===== config.mk =====
export PLATFORM = asap7
export DESIGN_NAME = uart_rx_fifo
export DESIGN_NICKNAME = d
export VERILOG_FILES = /design/src/rtl/uart_rx_fifo.sv
export SDC_FILE = /design/constraint.sdc
export NUM_CORES = 1
export LEC_CHECK = 0
export ABC_AREA = 1
export BUFFER_PORTS_ARGS = -buffer_cell BUFx2_ASAP7_75t_R
export CELL_PAD_IN_SITES_DETAIL_PLACEMENT = 1
export CELL_PAD_IN_SITES_GLOBAL_PLACEMENT = 1
export CORE_UTILIZATION = 33
export CORNER = BC
export CTS_CLUSTER_DIAMETER = 50
export DETAILED_ROUTE_END_ITERATION = 10
export HOLD_SLACK_MARGIN = 6.0
export MAX_ROUTING_LAYER = M5
export PLACE_DENSITY_LB_ADDON = 0.1
export SLEW_MARGIN = 20
export SYNTH_ARGS = -nofsm -noshare
export SYNTH_HDL_FRONTEND = slang
export SYNTH_SLANG_ARGS = --single-unit

===== constraint.sdc =====
# times in ps, capacitances in fF
create_clock -name clk -period 320 [get_ports clk]
set_clock_uncertainty 20 [all_clocks]
set_input_delay 64 -clock clk [delete_from_list [all_inputs] [get_ports clk]]
set_output_delay 64 -clock clk [all_outputs]
set_load 0.5 [all_outputs]

===== src/rtl/uart_rx_fifo.sv =====
`default_nettype none
// ============================================================================
//  Module   : uart_rx_fifo
//  Brief    : First-word-fall-through byte FIFO behind a UART receiver, with
//             a sticky overflow flag and a count of buffered line terminators.
//  Revision : 1.0 - initial release
// ============================================================================
module uart_rx_fifo #(
    parameter int          DEPTH = 16,
    parameter int          AW    = 4,
    parameter logic [7:0]  TERM  = 8'h0A
) (
    input  logic          clk,
    input  logic          rstn,          // active-high synchronous reset
    input  logic [7:0]    in_data,
    input  logic          in_valid,
    output logic [7:0]    out_data,
    output logic          out_valid,
    input  logic          out_ready,
    output logic [AW:0]   count,
    output logic          full,
    output logic          empty,
    output logic          overflow,
    input  logic          overflow_clr,
    output logic [AW:0]   line_cnt,
    output logic          line_avail
);

    localparam logic [AW:0]   c_depth = (AW + 1)'(DEPTH);
    localparam logic [AW-1:0] c_one   = AW'(1);

    logic [7:0]    r_mem [DEPTH];
    logic [AW-1:0] r_wr_ptr;
    logic [AW-1:0] r_rd_ptr;
    logic [AW:0]   r_count;
    logic [AW:0]   r_line_cnt;
    logic          r_overflow;
    logic          r_out_valid;
    logic [7:0]    r_out_data;

    logic          w_pop;
    logic          w_push;
    logic          w_drop;
    logic [AW-1:0] w_rd_next;
    logic [AW:0]   w_count_next;
    logic [AW:0]   w_line_next;
    logic [7:0]    w_head_next;

    // Handshake decode, next head pointer and the byte that will be at the head
    always_comb begin
        w_pop       = r_out_valid & out_ready;
        w_push      = in_valid & ((r_count != c_depth) | w_pop);
        w_drop      = in_valid & (r_count == c_depth) & ~w_pop;
        w_rd_next   = w_pop ? (r_rd_ptr + c_one) : r_rd_ptr;
        // A byte being written into the slot that becomes the head must be
        // forwarded, since the array still holds the old contents this cycle.
        w_head_next = (w_push && (r_wr_ptr == w_rd_next)) ? in_data : r_mem[w_rd_next];

        w_count_next = r_count;
        if (w_push && !w_pop) begin
            w_count_next = r_count + 1'b1;
        end else if (!w_push && w_pop) begin
            w_count_next = r_count - 1'b1;
        end

        w_line_next = r_line_cnt;
        if ((w_push && in_data == TERM) && !(w_pop && r_out_data == TERM)) begin
            w_line_next = r_line_cnt + 1'b1;
        end else if (!(w_push && in_data == TERM) && (w_pop && r_out_data == TERM)) begin
            w_line_next = r_line_cnt - 1'b1;
        end
    end

    // Byte storage; contents need no reset
    always_ff @(posedge clk) begin
        if (w_push && !rstn) begin
            r_mem[r_wr_ptr] <= in_data;
        end
    end

    // Pointers, occupancy, terminator count, overflow and registered head
    always_ff @(posedge clk) begin
        if (rstn) begin
            r_wr_ptr    <= '0;
            r_rd_ptr    <= '0;
            r_count     <= '0;
            r_line_cnt  <= '0;
            r_overflow  <= 1'b0;
            r_out_valid <= 1'b0;
            r_out_data  <= 8'h00;
        end else begin
            if (w_push) begin
                r_wr_ptr <= r_wr_ptr + c_one;
            end
            r_rd_ptr    <= w_rd_next;
            r_count     <= w_count_next;
            r_line_cnt  <= w_line_next;
            r_out_valid <= (w_count_next != '0);
            r_out_data  <= w_head_next;
            // A drop in the same cycle as a clear leaves the flag set
            if (w_drop) begin
                r_overflow <= 1'b1;
            end else if (overflow_clr) begin
                r_overflow <= 1'b0;
            end
        end
    end

    assign out_data   = r_out_data;
    assign out_valid  = r_out_valid;
    assign count      = r_count;
    assign full       = (r_count == c_depth);
    assign empty      = (r_count == '0);
    assign overflow   = r_overflow;
    assign line_cnt   = r_line_cnt;
    assign line_avail = (r_line_cnt != '0);

endmodule
`default_nettype wire


Word-level counts from Yosys, hierarchy flattened
Memory sizes are Yosys's and may differ from the RTL's. A register that Yosys moved wholly into a read port is not among the register bits.
Index checks and enable logic that the tools add are counted.
Operators by class
  $add $sub $neg: 6
  muxes and demuxes: 9
  reductions and logical operators: 17
  bitwise operators: 6
  equal/unequal tests: 4
Operators by type and width (count)
  $mux 5: 4
  $eq 8x4->1 const B: 2
  $add 5x1->5 const B: 2
  $reduce_bool 5->1: 2
  $sub 5x1->5 const B: 2
  $add 4x1->4 const B: 2
  $logic_and 1x1->1: 7
  $eq 5x5->1 const B: 1
  $logic_not 1->1: 5
  $logic_not 5->1: 1
  $ne 5x5->1 const B: 1
  $and 1x1->1: 4
  $mux 1: 4
  $mux 4: 1
  $reduce_bool 2->1: 2
  $not 1->1: 1
  $or 1x1->1: 1
Word-level totals
  bits in writable memories: 128
  memories: 1
  input bits: 13
  bits in registers: 20
  logic and storage cells: 49
Memories
  r_mem: depth 16, bits a word 8, read ports 1, clocked after Yosys merged registers in 1, write ports 1, line 32  | logic [7:0] r_mem [DEPTH];

Depth between registers and ports, before layout
  depth after elaboration: 8
  gate-level depth with buffers: 17

Worst setup path before layout
No wires, ideal clock.
  kind: input-to-reg
  start: input port out_ready
  end: register r_line_cnt[4], in the netlist line_cnt[4]
  setup slack: -1.2 ps
  data required time: 284.6 ps
  buffers on the path: 1
  arrival time: 285.9 ps
  library setup time: 15.4 ps
  cell stages on the path: 15
  cells stage by stage: INVx4 -> NOR2x2 -> OAI21x1 -> INVx2 -> NAND2x1 -> INVx2 -> NAND2x1 -> FAx1 -> BUFx2 -> INVx1 -> AND3x1 -> AOI21x1 -> OAI21x1 -> NAND2x1 -> NOR2x1
Between the ends
  word-level cells in the longest chain between the ends: 7
Ends and longest elaborated chain
  start, declared: line 19  | input logic out_ready,
  $and 1x1->1 (*): line 51  | w_pop = r_out_valid & out_ready;
  $or 1x1->1: line 52  | w_push = in_valid & ((r_count != c_depth) | w_pop);
  $and 1x1->1: line 52
  $logic_and 1x1->1: line 67, 69
  $logic_not 1->1: line 69  | end else if (!(w_push && in_data == TERM) && (w_pop && r_out_data == TERM)) begin
  $logic_and 1x1->1: line 69
  $reduce_bool 2->1 (no line)
  end signal, assigned: line 97  | r_line_cnt <= w_line_next;
  end, declared: line 36  | logic [AW:0] r_line_cnt;
Every way passes the cells marked *; elsewhere a longest branch is shown, timed or not.
A chain may end at the register's enable or synchronous reset.

Worst setup path after layout
  start: register r_count[0], in the netlist count[0]
  end: register r_line_cnt[3], in the netlist line_cnt[3]
Between the ends
  word-level cells in the longest chain between the ends: 7
Ends and longest elaborated chain
  start, declared: line 35  | logic [AW:0] r_count;
  start signal, assigned: line 96  | r_count <= w_count_next;
  $ne 5x5->1 (*): line 52
  $or 1x1->1 (*): line 52
  $and 1x1->1 (*): line 52
  $logic_and 1x1->1 (*): line 67, 69
  $logic_not 1->1: line 69
  $logic_and 1x1->1: line 69
  $reduce_bool 2->1 (no line)
Marks and branches as above.

==> key figures <==
Critical path
  – Worst path most repeated cell: NAND2x1
  – Element type at the critical path end: register
  – Data required, critical path: 358 ps
  – R2R cell count: 15
  – CP max stage cell: DFFHQNx1
  – Startpoint class of the critical path: register
  – Worst R2R Start: count[0]$_SDFF_PP0_
  – Critical path peak fanout: 4
  – Arr. time, crit path: 342 ps
  – FF-to-FF End: line_cnt[3]$_SDFFE_PP0P_
  – Crit-path max cell delay: roughly 47 ps
  – Critical Setup Path Class: register to register
  – Crit. Startpoint: count[0]$_SDFF_PP0_
  – Worst path depth: 15
  – Crit-path cells: NAND2x1, NOR2x2, NAND2x1, OAI21x1, INVx2, NAND2x1, INVx2, NAND2x1, FAx1, BUFx3, NOR2x1, NAND3x1, NAND2x1, AND2x2, NOR2x1
  – Top delay family on crit path: simple AND/OR/NAND/NOR gates
  – Setup slack, reg-to-reg: 16 ps
  – CP Buf/Inv Count: 3

Worst hold path
  – Worst Hold End: overflow$_SDFFE_PP0P_
  – Worst Hold Launch: in_valid
  – Min-Delay Path Depth: 3
  – Hold crit path type: primary input to register

Job
  – MaxCap Viol Count: 0

Clock tree
  – CTS Root Cell: BUFx4
  – CTS sink count: approximately 160
  – Maximum root-to-sink buffer count: 2
  – H-tree depth: 4
  – Reg clk slew, reported paths: between 10 and 15 ps
  – Latest clock arrival within the worst-skew pair: about 65 ps
  – CTS buffer count: 17
  – Post-cts resize count: 0
  – CTS tree: done

Detailed routing
  – Final WL: 3180 um
  – Post-route ant nets: 0
  – DRT iter0 DRCs: 90
  – Vias per cell: 7.32
  – DRC: 0
  – Drt wl/cell: between 2 and 3 um
  – Via Count: around 8,500
  – Initial DRT Pass Iterations: 4

Timing
  – Slew @ Worst Pin: between 80 and 90 ps
  – Fin. max-slew vios: 0
  – Hold Vio Cnt, Final: 0
  – # setup viols final: 0
  – Fmax: between 3000 and 4000 MHz
  – Setup TNS: 0 ps
  – RSZ-0062 raised after global routing: no
  – Period utilization: 94.9%
  – Slew HR: about three quarters
  – Fin worst setup slack: 16.3 ps
  – Min cycle time layout: 304 ps

Placement
  – Placed Cells: roughly 1,100
  – GPL Wtd Cong: roughly 0.6
  – Buffers on Ports: 35
  – Hpwl dp: between 2000 and 2500 um
  – Pre-CTS setup slack: 11.1 ps

Synth
  – Asr flop ratio synth: 0%
  – #FFs+latches synth: 156
  – Syn Area/Cell: 0.134 um2
  – Sequential share of the synthesized area: a little over a third
  – Yosys warns: 1
  – Top cells by area, synth: DFFHQNx1 35%, AOI21x1 18%, OAI21x1 9.6%, OA21x2 8.1%, NAND2x1 8.1%
  – Mapped Cells: between 900 and 1,000
  – Area leader, netlist: DFFHQNx1
  – Post-Syn Area: around 130 um2
  – Top-count cell post-synth: AOI21x1
  – Synth top area share: between 30% and 40%
  – Syn nets: 984
  – Netlist cell types: 33
  – Commonest cells post-synth: 206 x AOI21x1, 156 x DFFHQNx1, 120 x NAND2x1
  – Top_reg_cell synth: DFFHQNx1

Finish
  – Final net count: around 1,000
  – Antenna cells: 0
  – Fillers: between 2,000 and 2,500
  – Post-Layout Cell Count: around 1,200
  – Share of layout cells above drive strength 1: between 20 and 30%
  – Synth-to-Final Area Change: 7.92%

Power
  – Leakage power: slightly below 0.09 uW
  – IR drop worst, VDD: roughly 0.0046 V
  – Overall Power: ~2800 uW
  – Power Density: around 20,000 nW/um2

Die
  – Rows: 73
  – Die area: about 480 um2
  – Chip height: approximately 22 um
  – Core Footprint: 391 um2
  – Chip width: 21.8 um
  – Initial Util: about 33%
  – Io pins: 36

Outcome
  – Status: finished clean

Global routing
  – First-pass GRT wire length: between 4000 and 5000 um
  – GR Layer Usage M4: between 1.5 and 2%
  – Number of global-route vias before repair: 7,795
  – Largest net degree at the start of global routing: 31
  – Gr ovfl total: 0
  – GR Util M3: 15.4%
  – GR Util M2: roughly 22%
  – Busiest grt layer: M2
  – GRT Overall Usage: between 10% and 20%
[what timing repair did]
| item | CTS | global route |
|---|---|---|
| hold endpoints to repair | 2 | 0 |
| setup endpoints to repair | 0 | 0 |
| hold buffers | 3 | 0 |
| setup buffers | 0 | 0 |
[through the flow]
step,util (%),instance area [um2],hold slack [ps]
after floorplan,-,130,16.3
after global placement,34.5,135,17.2
after detailed placement,34.5,135,17.5
after CTS,35.9,140,6.87
after global routing,35.9,140,6.88
final,35.9,140,10.9
[layout by cell type (no fill, tap or decap), types with 9 or more instances in the layout]
master,Yosys,routed
NAND2x2,17,18
NOR2x2,19,19
INVx1,40,40
BUFx10,0,16
BUFx2,54,40
XOR2x2,9,9
AND2x2,10,10
OA21x2,103,103
AOI21x1,206,206
NOR2x1,55,55
DFFHQNx1,156,156
OAI21x1,107,107
NAND2x1,120,119
BUFx3,8,40
[sequential cells by signal (all words and copies together) (netlist names)]
name	count
count	5
r_wr_ptr	4
r_mem	128
out_valid	1
out_data	8
line_cnt	5
r_rd_ptr	4
overflow	1
[how the worst max path moves through the flow]
stage / slack [ps] / end
6_report: 16 / line_cnt[3]$_SDFFE_PP0P_
5_1_grt: 6 / line_cnt[3]$_SDFFE_PP0P_
4_1_cts: 16 / line_cnt[3]$_SDFFE_PP0P_
3_5_place_dp: 11 / line_cnt[3]$_SDFFE_PP0P_
3_3_place_gp: 13 / out_data[1]$_SDFF_PP0_
2_1_floorplan: 1 / line_cnt[4]$_SDFFE_PP0P_
[layer usage]
metal	wire length, um	vias up	share of wire (%)
M1	-	3311	-
M2	1580	4922	50
M3	1460	195	46
M4	102	30	3.2
M5	37	0	1.2
M6	0	0	0
M7	0	-	0
[kinds of logic after synthesis]
kind of cell / after synthesis / synth area share, %
AOI/OAI and AO/OA: 421 / 36.6
and+or+nand+nor: 255 / 20.1
DFF: 156 / 35.0
buffers and inverters: 127 / 6.93
xor gates and xnor gates: 10 / 1.25
adders and majority gates: 1 / 0.157
[worst reg2reg max path, stage delays in order (launching register included)]
cell and delay, ps:
DFFHQNx1 47, NAND2x1 27, NOR2x2 18, NAND2x1 16, OAI21x1 12, INVx2 9
NAND2x1 10, INVx2 11, NAND2x1 13, FAx1 26, BUFx3 24, NOR2x1 10
NAND3x1 16, NAND2x1 10, AND2x2 18, NOR2x1 7
[power breakdown]
group	internal, uW	switching, uW
clock network	409	310
logic	462	673
registers	877	93.3
[cell type report]
class | instances | area [um2] | area share (%)
Clock inverter | 8 | 0.642 | 0.457
Tap cell | 146 | 4.26 | 3.04
Inverter | 48 | 2.35 | 1.67
Timing Repair Buffer | 86 | 7.44 | 5.30
Multi-Input combinational cell | 687 | 75.5 | 53.9
Sequential cell | 156 | 45.5 | 32.4
Clock buffer | 24 | 4.56 | 3.25
Note: power is estimated with default switching activity, not from simulation.
